`src/rtl/fb_scanout_if.sv`:
```
// fb_scanout_if: frame-buffer read port; the scanout engine is master, memory is slave.
interface fb_scanout_if #(
   parameter int ADDR_W = 18
) ();
   logic              rd_en;
   logic [ADDR_W-1:0] rd_addr;
   logic [11:0]       rd_data;
   modport master (output rd_en, output rd_addr, input rd_data);
   modport slave  (input rd_en, input rd_addr, output rd_data);
endinterface

```
`src/rtl/fb_scanout.sv`:
```
// fb_scanout: double-buffered frame-buffer scanout with a fixed-latency read pipeline.
// Page flips are deferred to the next vsync rising edge so a frame never mixes pages.
module fb_scanout #(
   parameter int POS_DIV = 9,
   parameter int FB_COLS = 320,
   parameter int FB_ROWS = 240,
   parameter int ADDR_W  = 18,
   parameter int MEM_LAT = 2
) (
   input  logic               clk,
   input  logic               rst,
   input  logic [POS_DIV-1:0] pos_x_div,
   input  logic [POS_DIV-1:0] pos_y_div,
   input  logic               active,
   input  logic               i_hsync,
   input  logic               i_vsync,
   fb_scanout_if.master       mem,
   input  logic               swap_req,
   output logic               swap_ack,
   output logic               page,
   output logic [3:0]         o_red,
   output logic [3:0]         o_green,
   output logic [3:0]         o_blue,
   output logic               o_hsync,
   output logic               o_vsync,
   output logic               o_active
);
   typedef enum logic {IDLE, PENDING} state_t;
   typedef logic [ADDR_W-1:0] addr_t;
   typedef logic [POS_DIV:0]  pos_t;
   localparam addr_t PAGE_OFS = addr_t'(FB_COLS * FB_ROWS);
   localparam addr_t COLS_A   = addr_t'(FB_COLS);
   localparam pos_t  COLS_P   = pos_t'(FB_COLS);
   localparam pos_t  ROWS_P   = pos_t'(FB_ROWS);
   state_t      state_q, state_d;
   logic        vs_prev_q, vs_rise, ack_d, swap_ack_q, page_q;
   logic        en_d;
   addr_t       addr_d, addr_q;
   logic [3:0]  s1_q;
   logic [3:0]  dl_q [MEM_LAT];
   logic [11:0] rgb_q;
   logic [2:0]  sync_q;
   // Previous vsync resets high so a level already high at release is not an edge.
   assign vs_rise = i_vsync & ~vs_prev_q;
   always_ff @(posedge clk) begin
      if (rst) begin
         state_q    <= IDLE;
         vs_prev_q  <= 1'b1;
         swap_ack_q <= 1'b0;
         page_q     <= 1'b0;
      end else begin
         state_q    <= state_d;
         vs_prev_q  <= i_vsync;
         swap_ack_q <= ack_d;
         page_q     <= page_q ^ ack_d;
      end
   end
   always_comb begin
      state_d = (state_q == IDLE) ? (swap_req ? PENDING : IDLE) : (vs_rise ? IDLE : PENDING);
   end
   always_comb begin
      ack_d = (state_q == PENDING) & vs_rise;
   end
   always_comb begin
      en_d   = active & ({1'b0, pos_x_div} < COLS_P) & ({1'b0, pos_y_div} < ROWS_P);
      addr_d = (page_q ? PAGE_OFS : '0) + addr_t'(pos_y_div) * COLS_A + addr_t'(pos_x_div);
   end
   // Qualifier and syncs ride a MEM_LAT-deep line behind stage 1 to meet the returning data.
   always_ff @(posedge clk) begin
      if (rst) begin
         addr_q <= '0;
         s1_q   <= '0;
         for (int i = 0; i < MEM_LAT; i++) dl_q[i] <= '0;
         rgb_q  <= '0;
         sync_q <= '0;
      end else begin
         addr_q  <= addr_d;
         s1_q    <= {en_d, active, i_hsync, i_vsync};
         dl_q[0] <= s1_q;
         for (int i = 1; i < MEM_LAT; i++) dl_q[i] <= dl_q[i-1];
         rgb_q   <= dl_q[MEM_LAT-1][3] ? mem.rd_data : 12'h000;
         sync_q  <= dl_q[MEM_LAT-1][2:0];
      end
   end
   assign mem.rd_en                 = s1_q[3];
   assign mem.rd_addr               = addr_q;
   assign {o_red, o_green, o_blue}  = rgb_q;
   assign {o_active, o_hsync, o_vsync} = sync_q;
   assign swap_ack                  = swap_ack_q;
   assign page                      = page_q;
endmodule

```
`src/flat_wrapper.sv`:
```
// flat-port wrapper written by rule: the top's interface ports become plain ports
module fb_scanout_flat 
#(
   parameter int POS_DIV = 9,
   parameter int FB_COLS = 320,
   parameter int FB_ROWS = 240,
   parameter int ADDR_W  = 18,
   parameter int MEM_LAT = 2
)
  (clk, rst, pos_x_div, pos_y_div, active, i_hsync, i_vsync, swap_req, swap_ack, page, o_red, o_green, o_blue, o_hsync, o_vsync, o_active, mem_rd_en, mem_rd_addr, mem_rd_data);
  fb_scanout_if #(.ADDR_W(ADDR_W)) mem_i ();
  input  logic clk;
  input  logic rst;
  input  logic [POS_DIV-1:0] pos_x_div;
  input  logic [POS_DIV-1:0] pos_y_div;
  input  logic active;
  input  logic i_hsync;
  input  logic i_vsync;
  input  logic swap_req;
  output logic swap_ack;
  output logic page;
  output logic [3:0] o_red;
  output logic [3:0] o_green;
  output logic [3:0] o_blue;
  output logic o_hsync;
  output logic o_vsync;
  output logic o_active;
  output wire logic [$bits(mem_i.rd_en)-1:0] mem_rd_en;
  output wire logic [$bits(mem_i.rd_addr)-1:0] mem_rd_addr;
  input wire logic [$bits(mem_i.rd_data)-1:0] mem_rd_data;
  assign mem_rd_en = mem_i.rd_en;
  assign mem_rd_addr = mem_i.rd_addr;
  assign mem_i.rd_data = mem_rd_data;
  fb_scanout #(.POS_DIV(POS_DIV), .FB_COLS(FB_COLS), .FB_ROWS(FB_ROWS), .ADDR_W(ADDR_W), .MEM_LAT(MEM_LAT)) u_core (.clk(clk), .rst(rst), .pos_x_div(pos_x_div), .pos_y_div(pos_y_div), .active(active), .i_hsync(i_hsync), .i_vsync(i_vsync), .mem(mem_i), .swap_req(swap_req), .swap_ack(swap_ack), .page(page), .o_red(o_red), .o_green(o_green), .o_blue(o_blue), .o_hsync(o_hsync), .o_vsync(o_vsync), .o_active(o_active));
endmodule
```
`config.mk`:
```
export PLATFORM = asap7
export DESIGN_NAME = fb_scanout_flat
export DESIGN_NICKNAME = d
export VERILOG_FILES = /design/src/rtl/fb_scanout_if.sv /design/src/rtl/fb_scanout.sv /design/src/flat_wrapper.sv
export SDC_FILE = /design/constraint.sdc
export NUM_CORES = 1
export LEC_CHECK = 0
export BUFFER_PORTS_ARGS = -buffer_cell BUFx2_ASAP7_75t_R
export CORE_AREA = 1 1 10 10.2
export CORNER = TC
export DETAILED_ROUTE_END_ITERATION = 6
export DIE_AREA = 0 0 11 11.2
export HOLD_SLACK_MARGIN = 2.0
export PLACE_DENSITY = 0.75
export SYNTH_ARGS = -nofsm -noshare
export SYNTH_HDL_FRONTEND = slang
export SYNTH_SLANG_ARGS = --single-unit
```
`constraint.sdc`:
```
# times in ps, capacitances in fF
create_clock -name clk -period 740 [get_ports clk]
set_input_delay 148 -clock clk [delete_from_list [all_inputs] [get_ports clk]]
set_output_delay 148 -clock clk [all_outputs]
set_load 0.5 [all_outputs]
```
`asap7_excerpts/config.mk`:
```
# Excerpt of asap7/config.mk
# The design's config.mk overrides what is set with ?=.
export DONT_USE_CELLS          = *x1p*_ASAP7* *xp*_ASAP7*
export DONT_USE_CELLS          += SDF* ICG*
export MIN_ROUTING_LAYER       ?= M2
export MIN_CLK_ROUTING_LAYER   ?= M4
export MAX_ROUTING_LAYER       ?= M7
```
`asap7_excerpts/tech.lef`:
```
# Excerpt of asap7/lef/asap7_tech_1x_201209.lef
LAYER M1
  TYPE ROUTING ;
  DIRECTION VERTICAL ;
  PITCH 0.036 ;
  WIDTH 0.018 ;
END M1
LAYER M2
  TYPE ROUTING ;
  DIRECTION HORIZONTAL ;
  WIDTH 0.018 ;
  PITCH 0.045 0.036 ;
END M2
LAYER M3
  TYPE ROUTING ;
  DIRECTION VERTICAL ;
  PITCH 0.036 ;
  WIDTH 0.018 ;
END M3
LAYER M4
  TYPE ROUTING ;
  DIRECTION HORIZONTAL ;
  PITCH 0.048 ;
  WIDTH 0.024 ;
END M4
LAYER M5
  TYPE ROUTING ;
  DIRECTION VERTICAL ;
  PITCH 0.048 ;
  WIDTH 0.024 ;
END M5
LAYER M6
  TYPE ROUTING ;
  DIRECTION HORIZONTAL ;
  PITCH 0.064 ;
  WIDTH 0.032 ;
END M6
LAYER M7
  TYPE ROUTING ;
  DIRECTION VERTICAL ;
  PITCH 0.064 ;
  WIDTH 0.032 ;
  TYPE ROUTING ;
  DIRECTION VERTICAL ;
END M7
# Excerpt of asap7/lef/asap7sc7p5t_28_R_1x_220121a.lef
SITE asap7sc7p5t
  CLASS CORE ;
  SIZE 0.054 BY 0.270 ;
END asap7sc7p5t
```
`asap7_excerpts/setRC.tcl`:
```
# Excerpt of asap7/setRC.tcl
# Resistance in kohm and capacitance in fF, per um of wire. Final timing uses extracted values instead.
set_layer_rc -layer M2 -resistance 4.62311E-02 -capacitance 1.84542E-01
set_layer_rc -layer M3 -resistance 3.63251E-02 -capacitance 1.53955E-01
set_layer_rc -layer M4 -resistance 2.03083E-02 -capacitance 1.89434E-01
set_layer_rc -layer M5 -resistance 1.93005E-02 -capacitance 1.71593E-01
set_layer_rc -layer M6 -resistance 1.18619E-02 -capacitance 1.76146E-01
set_layer_rc -layer M7 -resistance 1.25311E-02 -capacitance 1.47030E-01
set_wire_rc -signal -resistance 3.23151E-02 -capacitance 1.73323E-01
set_wire_rc -clock -resistance 5.13971E-02 -capacitance 1.44549E-01
```
`asap7_excerpts/cells.lib`:
```
/* Parts of the Liberty data used for synthesis and timing (excerpt, values as in the source).
   Cells: for some kinds of gate, the type with the most total area after synthesis of the first
   run. Some cells of the worst setup path after synthesis of the first run are included. Delay
   tables are given for some arcs of that path. All files have the units and conditions of the
   first. Everything else is left out. */
/* asap7/lib/NLDM/asap7sc7p5t_INVBUF_RVT_TT_nldm_220122.lib.gz */
library (asap7sc7p5t_INVBUF_RVT_TT_nldm_211120) {
  delay_model : table_lookup;
  capacitive_load_unit (1,ff);
  leakage_power_unit : "1pW";
  time_unit : "1ps";
  voltage_unit : "1V";
  input_threshold_pct_fall : 50;
  input_threshold_pct_rise : 50;
  nom_temperature : 25;
  nom_voltage : 0.7;
  output_threshold_pct_fall : 50;
  output_threshold_pct_rise : 50;
  slew_lower_threshold_pct_fall : 10;
  slew_lower_threshold_pct_rise : 10;
  slew_upper_threshold_pct_fall : 90;
  slew_upper_threshold_pct_rise : 90;
  operating_conditions (PVT_0P7V_25C) {
    process : 1;
    temperature : 25;
    voltage : 0.7;
  }
  lu_table_template (delay_template_7x7_x1) {
    variable_1 : input_net_transition;
    variable_2 : total_output_net_capacitance;
  }
  cell (BUFx2_ASAP7_75t_R) {
    area : 0.0729;
    pin (Y) {
      direction : output;
      function : "A";
      max_capacitance : 92.16;
      timing () {
        related_pin : "A";
        timing_sense : positive_unate;
        timing_type : combinational;
        cell_rise (delay_template_7x7_x1) {
          index_1 ("5, 10, 20, 40, 80, 160, 320");
          index_2 ("1.44, 2.88, 5.76, 11.52, 23.04, 46.08, 92.16");
          values ( \
            "17.1391, 20.4947, 26.5415, 38.1179, 60.9729, 106.576, 197.685", \
            "18.9382, 22.2233, 28.3809, 39.8884, 62.7182, 108.327, 199.436", \
            "22.2077, 25.515, 31.5351, 43.0399, 65.9169, 111.526, 202.637", \
            "27.6291, 31.04, 37.1229, 48.6769, 71.4952, 117.088, 208.215", \
            "34.9755, 38.488, 44.615, 56.2311, 79.1033, 124.755, 215.846", \
            "44.65, 48.4698, 54.6971, 66.3408, 89.2373, 135.164, 226.117", \
            "56.8816, 61.3067, 67.9985, 79.7046, 102.412, 148.057, 239.265" \
          );
        }
      }
    }
    pin (A) {
      direction : input;
      capacitance : 0.534279;
    }
  }
  cell (INVx1_ASAP7_75t_R) {
    area : 0.04374;
    leakage_power () {
      value : 51.1588;
    }
    pin (Y) {
      direction : output;
      function : "!A";
      max_capacitance : 46.08;
    }
    pin (A) {
      direction : input;
      capacitance : 0.619928;
    }
  }
}
/* asap7/lib/NLDM/asap7sc7p5t_SEQ_RVT_TT_nldm_220123.lib */
library (asap7sc7p5t_SEQ_RVT_TT_nldm_220123) {
  cell (DFFHQNx1_ASAP7_75t_R) {
    area : 0.2916;
    leakage_power () {
      value : 229.737;
    }
    pin (QN) {
      direction : output;
      function : "IQN";
      max_capacitance : 46.08;
    }
    pin (CLK) {
      direction : input;
      capacitance : 0.474736;
    }
    pin (D) {
      direction : input;
      capacitance : 0.558822;
    }
    ff (IQN,IQNN) {
      clocked_on : "CLK";
      next_state : "!D";
    }
  }
}
/* asap7/lib/NLDM/asap7sc7p5t_SIMPLE_RVT_TT_nldm_211120.lib.gz */
library (asap7sc7p5t_SIMPLE_RVT_TT_nldm_211120) {
  lu_table_template (delay_template_7x7_x1) {
    variable_1 : input_net_transition;
    variable_2 : total_output_net_capacitance;
  }
  cell (AND2x2_ASAP7_75t_R) {
    area : 0.08748;
    leakage_power () {
      value : 149.786;
    }
    pin (Y) {
      direction : output;
      function : "(A * B)";
      max_capacitance : 92.16;
    }
    pin (A) {
      direction : input;
      capacitance : 0.483326;
    }
    pin (B) {
      direction : input;
      capacitance : 0.526322;
    }
  }
  cell (NOR2x1_ASAP7_75t_R) {
    area : 0.08748;
    leakage_power () {
      value : 82.0628;
    }
    pin (Y) {
      direction : output;
      function : "(!A * !B)";
      max_capacitance : 46.08;
    }
    pin (A) {
      direction : input;
      capacitance : 1.00136;
    }
    pin (B) {
      direction : input;
      capacitance : 1.01718;
    }
  }
  cell (OR2x2_ASAP7_75t_R) {
    area : 0.08748;
    pin (Y) {
      direction : output;
      function : "(A) + (B)";
      max_capacitance : 92.16;
      timing () {
        related_pin : "B";
        timing_sense : positive_unate;
        timing_type : combinational;
        cell_fall (delay_template_7x7_x1) {
          index_1 ("5, 10, 20, 40, 80, 160, 320");
          index_2 ("1.44, 2.88, 5.76, 11.52, 23.04, 46.08, 92.16");
          values ( \
            "22.7402, 26.1801, 31.8515, 41.8772, 60.9155, 98.477, 173.418", \
            "24.0987, 27.5225, 33.2169, 43.2571, 62.3079, 99.8879, 174.817", \
            "27.3217, 30.7461, 36.4453, 46.491, 65.5452, 103.114, 178.033", \
            "33.2661, 36.7419, 42.4701, 52.54, 71.5134, 109.112, 184.046", \
            "41.655, 45.286, 51.1951, 61.4608, 80.6826, 118.15, 193.069", \
            "53.1033, 57.0376, 63.2255, 73.6393, 92.5639, 130.781, 205.428", \
            "68.0405, 72.4828, 79.3239, 90.0236, 109.318, 146.76, 221.716" \
          );
        }
      }
    }
    pin (A) {
      direction : input;
      capacitance : 0.506717;
    }
    pin (B) {
      direction : input;
      capacitance : 0.520764;
    }
  }
  cell (XNOR2x2_ASAP7_75t_R) {
    area : 0.16038;
    leakage_power () {
      value : 236.537;
    }
    pin (Y) {
      direction : output;
      function : "(A * B) + (!A * !B)";
      max_capacitance : 92.16;
    }
    pin (A) {
      direction : input;
      capacitance : 0.972655;
    }
    pin (B) {
      direction : input;
      capacitance : 0.940348;
    }
  }
}
```
## Cells and area after synthesis of the first run, for the excerpt's cell types

Cells by type:

| library cell | number | area of all instances (um^2) |
|---|---|---|
| DFFHQNx1 | 49 | 14.288 |
| AND2x2 | 41 | 3.587 |
| INVx1 | 51 | 2.231 |
| XNOR2x2 | 11 | 1.764 |
| NOR2x1 | 20 | 1.750 |
| OR2x2 | 6 | 0.525 |
| BUFx2 | 6 | 0.437 |
| other types (23) | 71 | 9.142 |
| all cells | 255 | 33.724 |

## Slew, load and delay along the worst setup path after synthesis of the first run

OpenSTA, ideal clock, no wires.

| launch | value |
|---|---|
| kind | input to register |
| input arrival | 148.0 ps |

Arcs:

| library cell | pins | transitions | input slew (ps) | fanout | output load (fF) | cell delay (ps) |
|---|---|---|---|---|---|---|
| BUFx3 | A to Y | fall to fall | 0.0 | 9 | 6.97 | 22.3 |
| AND2x2 | B to Y | fall to fall | 20.1 | 1 | 1.49 | 24.5 |
| FAx1 | CI to CON | fall to rise | 10.2 | 1 | 0.53 | 18.6 |
| BUFx2 | A to Y | rise to rise | 31.5 | 7 | 4.82 | 32.8 |
| INVx1 | A to Y | rise to fall | 25.3 | 3 | 1.99 | 16.6 |
| OA211x2 | B to Y | fall to fall | 19.0 | 1 | 0.55 | 37.3 |
| OR4x1 | C to Y | fall to fall | 12.5 | 1 | 0.44 | 36.0 |
| AO32x1 | B1 to Y | fall to fall | 12.1 | 2 | 1.48 | 33.8 |
| OR2x2 | B to Y | fall to fall | 17.1 | 1 | 1.49 | 26.5 |
| FAx1 | CI to CON | fall to rise | 11.4 | 2 | 1.01 | 22.9 |
| INVx1 | A to Y | rise to fall | 42.4 | 2 | 2.52 | 23.4 |
| NOR2x1 | A to Y | fall to rise | 26.3 | 1 | 0.57 | 13.8 |
| AO21x1 | A2 to Y | rise to rise | 12.9 | 2 | 1.50 | 22.7 |
| AND2x2 | B to Y | rise to rise | 17.5 | 1 | 2.00 | 24.7 |
| FAx1 | B to SN | rise to fall | 14.3 | 1 | 1.00 | 44.9 |
| NOR2x1 | A to Y | fall to rise | 36.2 | 1 | 0.56 | 15.3 |

| end of the path | value |
|---|---|
| arrival time | 564.0 ps |
| data required time | 719.0 ps |
| slack | 155.0 ps |

==> results of run 1 <==
[layout make-up]
| type | count | area share |
|---|---|---|
| clock buffer | 7 | 0.0224 |
| timing repair buffer | 71 | 0.126 |
| sequential | 49 | 0.349 |
| tap | 66 | 0.0470 |
| inverter | 51 | 0.0544 |
| multi-input combinational | 146 | 0.401 |
[cell families (layout without fill, tap and decap cells)]
kind of cell	Yosys count	count (layout)	share of synthesized area
buffers and inverters	60	129	0.0886
AO/OA/AOI/OAI	25	25	0.0865
flip-flops	49	49	0.424
AND/OR/NAND/NOR	86	86	0.230
XOR/XNOR	24	24	0.115
adder cells (fa/ha/maj)	11	11	0.0558
[report_power, final]
group / total (mW) / leakage (nW) / internal (mW) / switching (mW)
clock: 0.0461 / 1.19 / 0.0227 / 0.0234
combinational: 0.0426 / 22.0 / 0.0242 / 0.0184
sequential: 0.0848 / 11.0 / 0.0834 / 0.00139
total: 0.174 / 34.1 / 0.130 / 0.0431
[sequential cells by signal, indices dropped and copies added, names as in the netlist]
register            flops
u_core.dl_q             8
u_core.mem.rd_addr     18
u_core.page             1
u_core.rgb_q           12
u_core.s1_q             4
u_core.state_q          1
u_core.swap_ack         1
u_core.sync_q           3
u_core.vs_prev_q        1
[layer usage]
metal / routed length, µm / vias up
M7: 0 / -
M6: 0 / 0
M5: 29 / 0
M4: 47 / 34
M3: 245 / 95
M2: 205 / 993
M1: - / 889
[through the flow]
stage,area (µm²),power (mW)
6_report,41.0,0.174
5_1_grt,41.0,0.179
4_1_cts,41.0,0.175
3_5_place_dp,40.1,0.131
3_3_place_gp,40.1,0.131
2_1_floorplan,33.7,0.121
[worst max-delay path, cell delays in order]
cell and delay (ps):
BUFx2 28, AND2x2 29, FAx1 60, INVx1 34, OA211x2 46, OR4x1 37
AO32x1 34, OR2x2 27, FAx1 24, INVx1 24, NOR2x1 14, AO21x1 23
AND2x2 25, FAx1 46, NOR2x1 16
[synth_stat cells]
library cell  number  area, µm²
INVx1             51       2.23
DFFHQNx1          49       14.3
AND2x2            41       3.59
NOR2x1            20       1.75
XNOR2x2           11       1.76
XOR2x2            10       1.60
AO21x1             7      0.612
NAND2x1            7      0.612
BUFx2              6      0.437
FAx1               6       1.22
OR2x2              6      0.525
MAJx2              5      0.656
OA211x2            5      0.583
OA21x2             5      0.510
AND3x1             4      0.350
OR4x1              3      0.306
XNOR2x1            3      0.525
AOI21x1            2      0.233
BUFx3              2      0.175
OR5x1              2      0.233
AND2x4             1      0.146
AO221x1            1      0.146
AO22x1             1      0.131
AO32x1             1      0.117
AOI221x1           1      0.204
BUFx6f             1      0.146
NAND3x1            1      0.160
OA221x2            1      0.233
OAI22x1            1      0.146
OR3x1              1     0.0875
[path summary, 6_finish.rpt]
| check | depth (start not counted) | slack [ps] | to | from |
|---|---|---|---|---|
| worst max-delay path | 15 | 162 | u_core.mem.rd_addr[16] | pos_y_div[2] |
| worst min-delay path | 1 | 44 | u_core.dl_q[0][2] | u_core.s1_q[2] |
| worst max register to register | 9 | 407 | u_core.mem.rd_addr[16] | u_core.page |
| worst min register to register | 1 | 44 | u_core.dl_q[0][2] | u_core.s1_q[2] |
==> impl_results.md, run 1 <==
- DRC violations left: 0
- I/O pin count: 72
- CTS H-tree depth: 2
- VDD IR max: between 0.001 and 0.0015 V
- Distinct cells, synth: 30
- Multi-input logic area: about 16 µm²
- Vias in the first global route: 2,033
- Hold_buf cts: 0
- First-iteration detailed-routing DRC count: 32
- Die width: 11 µm
- I/O Buffers: slightly above 70
- Worst hold path class: flop to flop
- Core Util, Final: 0.513
- # diodes: 0
- Commonest non-fill, non-tap cell in the layout: BUFx2
- Max_cap viols: 0
- Flops & latches, synth: 49
- Pin count of the biggest net entering global routing: 21
- Pwr/cell area: between 4000 and 5000 nW/µm²
- Grt ovf: 0
- Post-route insts no fill: 390
- Yosys warns: 1
- Vias/cell: 5.16
- Crit end category: flop
- Total Routing Usage GR: 0.0548
- Router iterations before antenna repair: 2
- Syn Inst Count: roughly 260
- Worst Path Arrival: 617 ps
- Most frequent cells in the layout: BUFx2, INVx1, DFFHQNx1
- Final period demand of the worst path: 578 ps
- Num Clock Sinks: 49
- Worst Path Required: 779 ps
- Setup total negative slack: 0 ps
- Synthesized area: about 34 µm²
- CTS resizes: 0
- Placer Congestion: 0.499
- Worst Skew: 4.86 ps
- Final period utilization: 0.781
- Most used routing layer: M3
- Clk root buf: BUFx2
- # Post-CTS Setup Buffers: 0
- M4 Resource Use GR: 0.0234
- P_leak: 34.1 nW
- Detailed-route via count: 2,011
- Slew Viols, Final: 0
- TritonCTS Buffers: 5
- Final worst slack: roughly 160 ps
- Die Y: 11.2 µm
- TritonCTS clock tree: done
- Initial Utilization: 0.422
- Post-route antenna net violation count: 0
- Mean Syn Cell Area: 0.132 µm²
- Worst-Margin Slew: 124 ps
- FILL cells: approximately 460
- Fmax: 1730 MHz
- Setup WS pre-CTS: 102 ps
- Slew margin rel.: 0.611
- Worst Path Class, Setup: primary input to flop
- Nets@finish: 366
- Post-synthesis sequential area ratio: 0.424
- First-pass GRT wire length: 879 µm
- Wirelength, routed: 528 µm
- CTS clk-pin slew, worst paths: 41 ps
- Status: finished clean
- Row count: 33
- Dpl hpwl: between 400 and 500 µm
- CP Max Fanout: 9
- Final hold slack: 44.1 ps
- GR Util M2: 0.110
- Layout cell share with drive strength beyond 1: 0.503
- Storage element area: 14.3 µm²
- Syn-to-layout area delta: 21.5%
- Avg WL per Cell: 1.35 µm
- Post-synthesis net count: about 300
- Final Hold Vio Count: 0
- CP startpoint kind: primary input
- Worst skew pair latency: 56 ps
- M3 GRT Util: 0.111
- Core Area: 79.9 µm²
- Die Area: 123 µm²
- Dpl cells: ~380
- Setup violations, final: 0
- Unrepaired setup endpoints after global routing: no
- CTS max path bufs: 2
Note: power is estimated with default switching activity, not from simulation.
==> run 2, diff against run 1 <==
--- a/config.mk
+++ b/config.mk
@@ -11,7 +11,7 @@
 export DETAILED_ROUTE_END_ITERATION = 6
 export DIE_AREA = 0 0 11 11.2
 export HOLD_SLACK_MARGIN = 2.0
-export PLACE_DENSITY = 0.75
+export PLACE_DENSITY = 0.78
 export SYNTH_ARGS = -nofsm -noshare
 export SYNTH_HDL_FRONTEND = slang
 export SYNTH_SLANG_ARGS = --single-unit
==> constraint.sdc (replaced) <==
# times in ps, capacitances in fF
create_clock -name clk -period 495 [get_ports clk]
set_input_delay 99 -clock clk [delete_from_list [all_inputs] [get_ports clk]]
set_output_delay 99 -clock clk [all_outputs]
set_load 0.5 [all_outputs]
==> impl_results.md, run 2 (same netlist as run 1, synthesis figures left out) <==
- Worst Path Required: 536 ps
- # diodes: 0
- M4 wire len: ~57 µm
- Worst Path Class, Setup: primary input to flop
- Core Area: ~80 µm²
- TritonCTS clock tree: done
- Pin count of the biggest net entering global routing: 21
- First-iteration detailed-routing DRC count: 45
- Final period demand of the worst path: 469 ps
- Worst Skew: about 6.0 ps
- Pwr/cell area: 6250 nW/µm²
- Core Util, Final: 0.535
- Hold Crit Depth: 1
- Fmax: 2130 MHz
- M3 wire len: 265 µm
- Final period utilization: 0.948
- CTS H-tree depth: 2
- Layout cell share with drive strength beyond 1: 0.534
- Avg WL per Cell: 1.32 µm
- Total Routing Usage GR: 0.0559
- Die Y: 11.2 µm
- I/O pin count: 72
- Worst-Margin Slew: 126 ps
- DR top layer: M5
- Setup violations, final: 0
- Crit end category: flop
- Placer Congestion: 0.484
- CTS max path bufs: 2
- Dpl hpwl: 464 µm
- Syn-to-layout area delta: 26.6%
- I/O Buffers: 71
- Grt ovf: 0
- Number of flip-flops in the largest register: 18
- TritonCTS Buffers: 5
- CTS resizes: 0
- CTS clk-pin slew, worst paths: 40 ps
- Clk root buf: BUFx2
- Setup total negative slack: 0 ps
- Num Clock Sinks: about 50
- Hold_buf cts: 0
- Final Hold Vio Count: 0
- # Post-CTS Setup Buffers: 0
- Unrepaired setup endpoints after global routing: no
- Detailed-route via count: 2,140
- Vias/cell: 5.23
- VDD IR max: 0.00144 V
- Die width: 11 µm
- First-pass GRT wire length: 882 µm
- Max_cap viols: 0
- Origin of the critical flop-to-flop path: u_core.page
- Wirelength, routed: 538 µm
- Most frequent cells in the layout: BUFx2, INVx1, DFFHQNx1
- Die Area: ~120 µm²
- Slew Viols, Final: 0
- WHS Endpoint: u_core.dl_q[0][5]
- Router iterations before antenna repair: 2
- Post-route antenna net violation count: 0
- CP Max Fanout: 4
- Worst hold start: u_core.dl_q[0][1]
- Commonest non-fill, non-tap cell in the layout: BUFx2
- Status: finished clean
- CP startpoint kind: primary input
- Slew margin rel.: 0.605
- Row count: 33
- Nets@finish: 384
- Worst R2R End: u_core.mem.rd_addr[16]
- M2 Wirelength: 182 µm
- DRC violations left: 0
- P_leak: ~37 nW
- R2r worst-path depth: 9
- Vias in the first global route: 2,105
- Worst skew pair latency: 56 ps
- Flop-to-flop setup slack: 167 ps
- Worst hold path class: flop to flop
- Worst Path Arrival: 510 ps
- Initial Utilization: 0.422
[run 2: where the power goes]
part | switching, mW | total [mW] | internal [mW]
clock network | 0.0363 | 0.0711 | 0.0348
logic | 0.0285 | 0.0688 | 0.0403
registers | 0.00209 | 0.127 | 0.125
total | 0.0669 | 0.267 | 0.200
[run 2: worst max-delay path by stage]
| stage | from | end | cells past startpoint |
|---|---|---|---|
| after global routing | pos_y_div[2] | u_core.mem.rd_addr[16] | 15 |
| final | pos_y_div[2] | u_core.mem.rd_addr[16] | 15 |
| after CTS | pos_y_div[2] | u_core.mem.rd_addr[16] | 15 |
| after detailed placement | pos_y_div[2] | u_core.mem.rd_addr[16] | 15 |
| after global placement | pos_y_div[2] | u_core.mem.rd_addr[16] | 15 |
| after floorplan | pos_y_div[2] | u_core.mem.rd_addr[16] | 16 |
[run 2: area by class of cell]
class / instances / area, µm²
fillers: 411 / 37.2
clock inverters: 1 / 0.0729
inverters: 51 / 2.25
clock buffers: 7 / 0.919
multi-input cells: 146 / 16.5
repair buffers: 89 / 6.75
flip-flops and latches: 49 / 14.3
well taps: 66 / 1.92
[run 2: metrics by stage]
step                instance area [µm²]  power, mW  hold WS, ps  instances  setup WS, ps
finish                             42.7      0.267         46.0        409          25.9
global route                       42.7      0.275         46.3        409          10.5
CTS                                42.7      0.269         46.7        409          28.6
detailed placement                 41.7      0.202         49.1        401         -34.3
global placement                   41.7      0.201         48.9        401         -21.9
floorplan                          34.0      0.182         48.9        255         -17.7
[run 2: metal layers]
metal,up-vias,track usage
M3,107,0.117
M1,925,-
M7,-,0
M6,0,0
M2,1075,0.105
M5,0,0.0275
M4,33,0.0227
[run 2: worst max-delay path, cell delays in order]
cell	delay, ps
BUFx2	17
AND2x4	20
FAx1	78
INVx1	20
NAND2x1	13
OR4x1	33
AO32x1	33
OR2x2	28
FAx1	27
INVx1	20
NOR2x1	12
AO21x1	22
AND2x2	23
FAx1	49
NOR2x1	15
==> run 3, diff against run 2 <==
--- a/config.mk
+++ b/config.mk
@@ -5,13 +5,14 @@
 export SDC_FILE = /design/constraint.sdc
 export NUM_CORES = 1
 export LEC_CHECK = 0
+export ABC_AREA = 1
 export BUFFER_PORTS_ARGS = -buffer_cell BUFx2_ASAP7_75t_R
-export CORE_AREA = 1 1 10 10.2
+export CORE_AREA = 1 1 10.2 10.4
 export CORNER = TC
 export DETAILED_ROUTE_END_ITERATION = 6
-export DIE_AREA = 0 0 11 11.2
+export DIE_AREA = 0 0 11.2 11.4
 export HOLD_SLACK_MARGIN = 2.0
-export PLACE_DENSITY = 0.78
+export PLACE_DENSITY = 0.77
 export SYNTH_ARGS = -nofsm -noshare
 export SYNTH_HDL_FRONTEND = slang
 export SYNTH_SLANG_ARGS = --single-unit
==> impl_results.md, run 3 <==
- Syn Inst Count: between 200 and 300
- Pwr/cell area: 5750 nW/µm²
- TritonCTS clock tree: done
- Number of flip-flops in the largest register: 18
- Slew margin rel.: 0.437
- Core Area: around 84 µm²
- First-iteration detailed-routing DRC count: 34
- Async set-reset flop share out of synthesis: 0
- Nets@finish: 395
- Total Routing Usage GR: 0.0531
- CP startpoint kind: primary input
- Sw Ratio: 0.289
- P_leak: 34.5 nW
- Simple-gate share of the synthesized area: 0.247
- Worst Skew: between 5 and 6 ps
- Pin count of the biggest net entering global routing: 27
- I/O pin count: 72
- Setup crit end: u_core.mem.rd_addr[16]
- Final period demand of the worst path: 432 ps
- Setup WS pre-CTS: 1.18 ps
- Mean Syn Cell Area: 0.128 µm²
- Setup total negative slack: 0 ps
- Dpl hpwl: 458 µm
- Worst Path Class, Setup: primary input to flop
- M3 wire len: 249 µm
- Placed instance area: between 40 and 50 µm²
- Syn-to-layout area delta: 23.0%
- XOR/XNOR share of the synthesized area: 0.0881
- Slowest stage cell, crit path: XOR2x2
- Critical path depth: 15
- Post-route insts no fill: 420
- Most used cell, CP: FAx1
- Final period utilization: 0.873
- TritonCTS Buffers: 5
- Detailed-route via count: 2,207
- CTS H-tree depth: 2
- Post-synthesis net count: around 320
- Flop-to-flop setup slack: 177 ps
- Vias in the first global route: 2,230
- Top-area cell type share of the netlist area: 0.409
- Post-route cell area: 43.0 µm²
- Vias/cell: approximately 5.3
- Placer Congestion: 0.503
- Max_cap viols: 0
- Critical path cell sequence: BUFx2, AND2x4, FAx1, INVx1, XOR2x2, NOR2x1, AO21x2, NAND2x2, NAND2x2, FAx1, INVx1, AOI21x1, OA21x2, FAx1, NOR2x1
- Post-synth top cells: INVx1, DFFHQNx1, NOR2x1
- Worst hold path class: flop to flop
- Yosys warns: 1
- Post-synth top flop: DFFHQNx1
- Unrepaired setup endpoints after global routing: no
- Hold_buf cts: 0
- Avg WL per Cell: 1.25 µm
- Clk network pwr share: 0.210
- Crit end category: flop
- Buf+Inv Stages, Crit Path: 3
- Grt ovf: 0
- Logic pwr share: 0.281
- CP peak stage delay: ~48 ps
- Origin of the critical flop-to-flop path: u_core.page
- Internal power: 0.176 mW
- Overall power: 0.247 mW
- Initial Utilization: 0.417
- Wirelength, routed: 525 µm
- Worst Path Arrival: 470 ps
- Sequential Power Share: 0.510
- Row count: 34
- Die width: ~11 µm
- I/O Buffers: 71
- CTS clk-pin slew, worst paths: 38 ps
- Dpl cells: 414
- Commonest non-fill, non-tap cell in the layout: BUFx2
- Worst Path Required: 533 ps
- DRC violations left: 0
- # diodes: 0
- Status: finished clean
- Final Hold Vio Count: 0
- VDD IR max: 0.00158 V
- R2r worst-path depth: 9
- Num Clock Sinks: 49
- First-pass GRT wire length: 898 µm
- Crit path launch: pos_y_div[2]
- CP Max Fanout: 3
- Router iterations before antenna repair: 2
- Largest cells by area after synthesis: DFFHQNx1, INVx1, NOR2x1
- Top-count cell post-synth: INVx1
- Post-synthesis sequential area ratio: 0.409
- Synth area leader: DFFHQNx1
- Distinct cells, synth: 29
- Flops & latches, synth: 49
- Worst R2R End: u_core.mem.rd_addr[16]
- Synthesized area: between 30 and 40 µm²
- Die Area: between 100 and 150 µm²
- Post-route antenna net violation count: 0
- Fmax: 2310 MHz
- Die Y: 11.4 µm
- # Post-CTS Setup Buffers: 0
- Adder-Cell Fraction of Synth Area: 0.0388
- CTS resizes: 0
- Top Family by Delay on Critical Path: adder cells
- Clk root buf: BUFx2
- Final worst slack: 63.0 ps
- FILL cells: 465
- Compound-Gate Fraction of Synth Area: 0.117
- Most frequent cells in the layout: BUFx2, INVx1, DFFHQNx1
- Worst-Margin Slew: about 180 ps
- Setup violations, final: 0
- Largest family of logic cells by synthesized area: simple AND/OR/NAND/NOR gates
- M2 Wirelength: 194 µm
- Net switching power: ~0.071 mW
- M4 wire len: 55 µm
- CTS max path bufs: 2
- Slew Viols, Final: 0
- Layout cell share with drive strength beyond 1: 0.381
- Worst skew pair latency: 54 ps
-- run 3: per-stage QoR --
stage | hold slack, ps | utilization
6_report | 44.6 | 0.513
4_1_cts | 44.9 | 0.513
5_1_grt | 46.8 | 0.513
3_5_place_dp | 49.1 | 0.506
2_1_floorplan | 48.9 | -
3_3_place_gp | 49.0 | 0.506
-- run 3: worst min-delay path by stage --
| stage | from | to | depth (start not counted) |
|---|---|---|---|
| 6_report | u_core.dl_q[0][2] | u_core.dl_q[0][6] | 1 |
| 5_1_grt | u_core.s1_q[0] | u_core.dl_q[0][0] | 1 |
| 4_1_cts | u_core.s1_q[0] | u_core.dl_q[0][0] | 1 |
| 3_5_place_dp | u_core.s1_q[2] | u_core.dl_q[0][2] | 1 |
| 3_3_place_gp | u_core.dl_q[0][6] | u_core.sync_q[2] | 1 |
| 2_1_floorplan | u_core.s1_q[0] | u_core.dl_q[0][0] | 1 |
-- run 3: cell families (layout without fill, tap and decap cells) --
family                     count (synthesis)  in the layout
AOI/OAI and AO/OA                         36             36
xor gates and xnor gates                  19             19
adders and majority gates                  7              7
buffers and inverters                     70            149
DFF                                       49             49
and+or+nand+nor                           92             92
-- run 3: final cells by class --
| cell class | count | area, µm² | area share |
|---|---|---|---|
| timing repair buffer | 81 | 6.05 | 0.141 |
| sequential | 49 | 14.3 | 0.333 |
| inverter | 62 | 2.76 | 0.0642 |
| tap | 68 | 1.98 | 0.0462 |
| multi-input combinational | 154 | 17.3 | 0.403 |
| clock buffer | 6 | 0.569 | 0.0132 |
-- run 3: power by group through the flow --
stage	clock network, mW	registers (mW)	logic [mW]
2_1_floorplan	0	0.131	0.0531
3_3_place_gp	0	0.131	0.0696
3_5_place_dp	0	0.131	0.0703
4_1_cts	0.0528	0.126	0.0704
5_1_grt	0.0557	0.126	0.0735
6_report	0.0518	0.126	0.0694
-- run 3: per-layer routing --
| metal | share of wire | GRT usage |
|---|---|---|
| M3 | 0.47 | 0.109 |
| M7 | 0 | 0 |
| M2 | 0.37 | 0.109 |
| M5 | 0.048 | 0.0194 |
| M4 | 0.10 | 0.0213 |
| M6 | 0 | 0 |
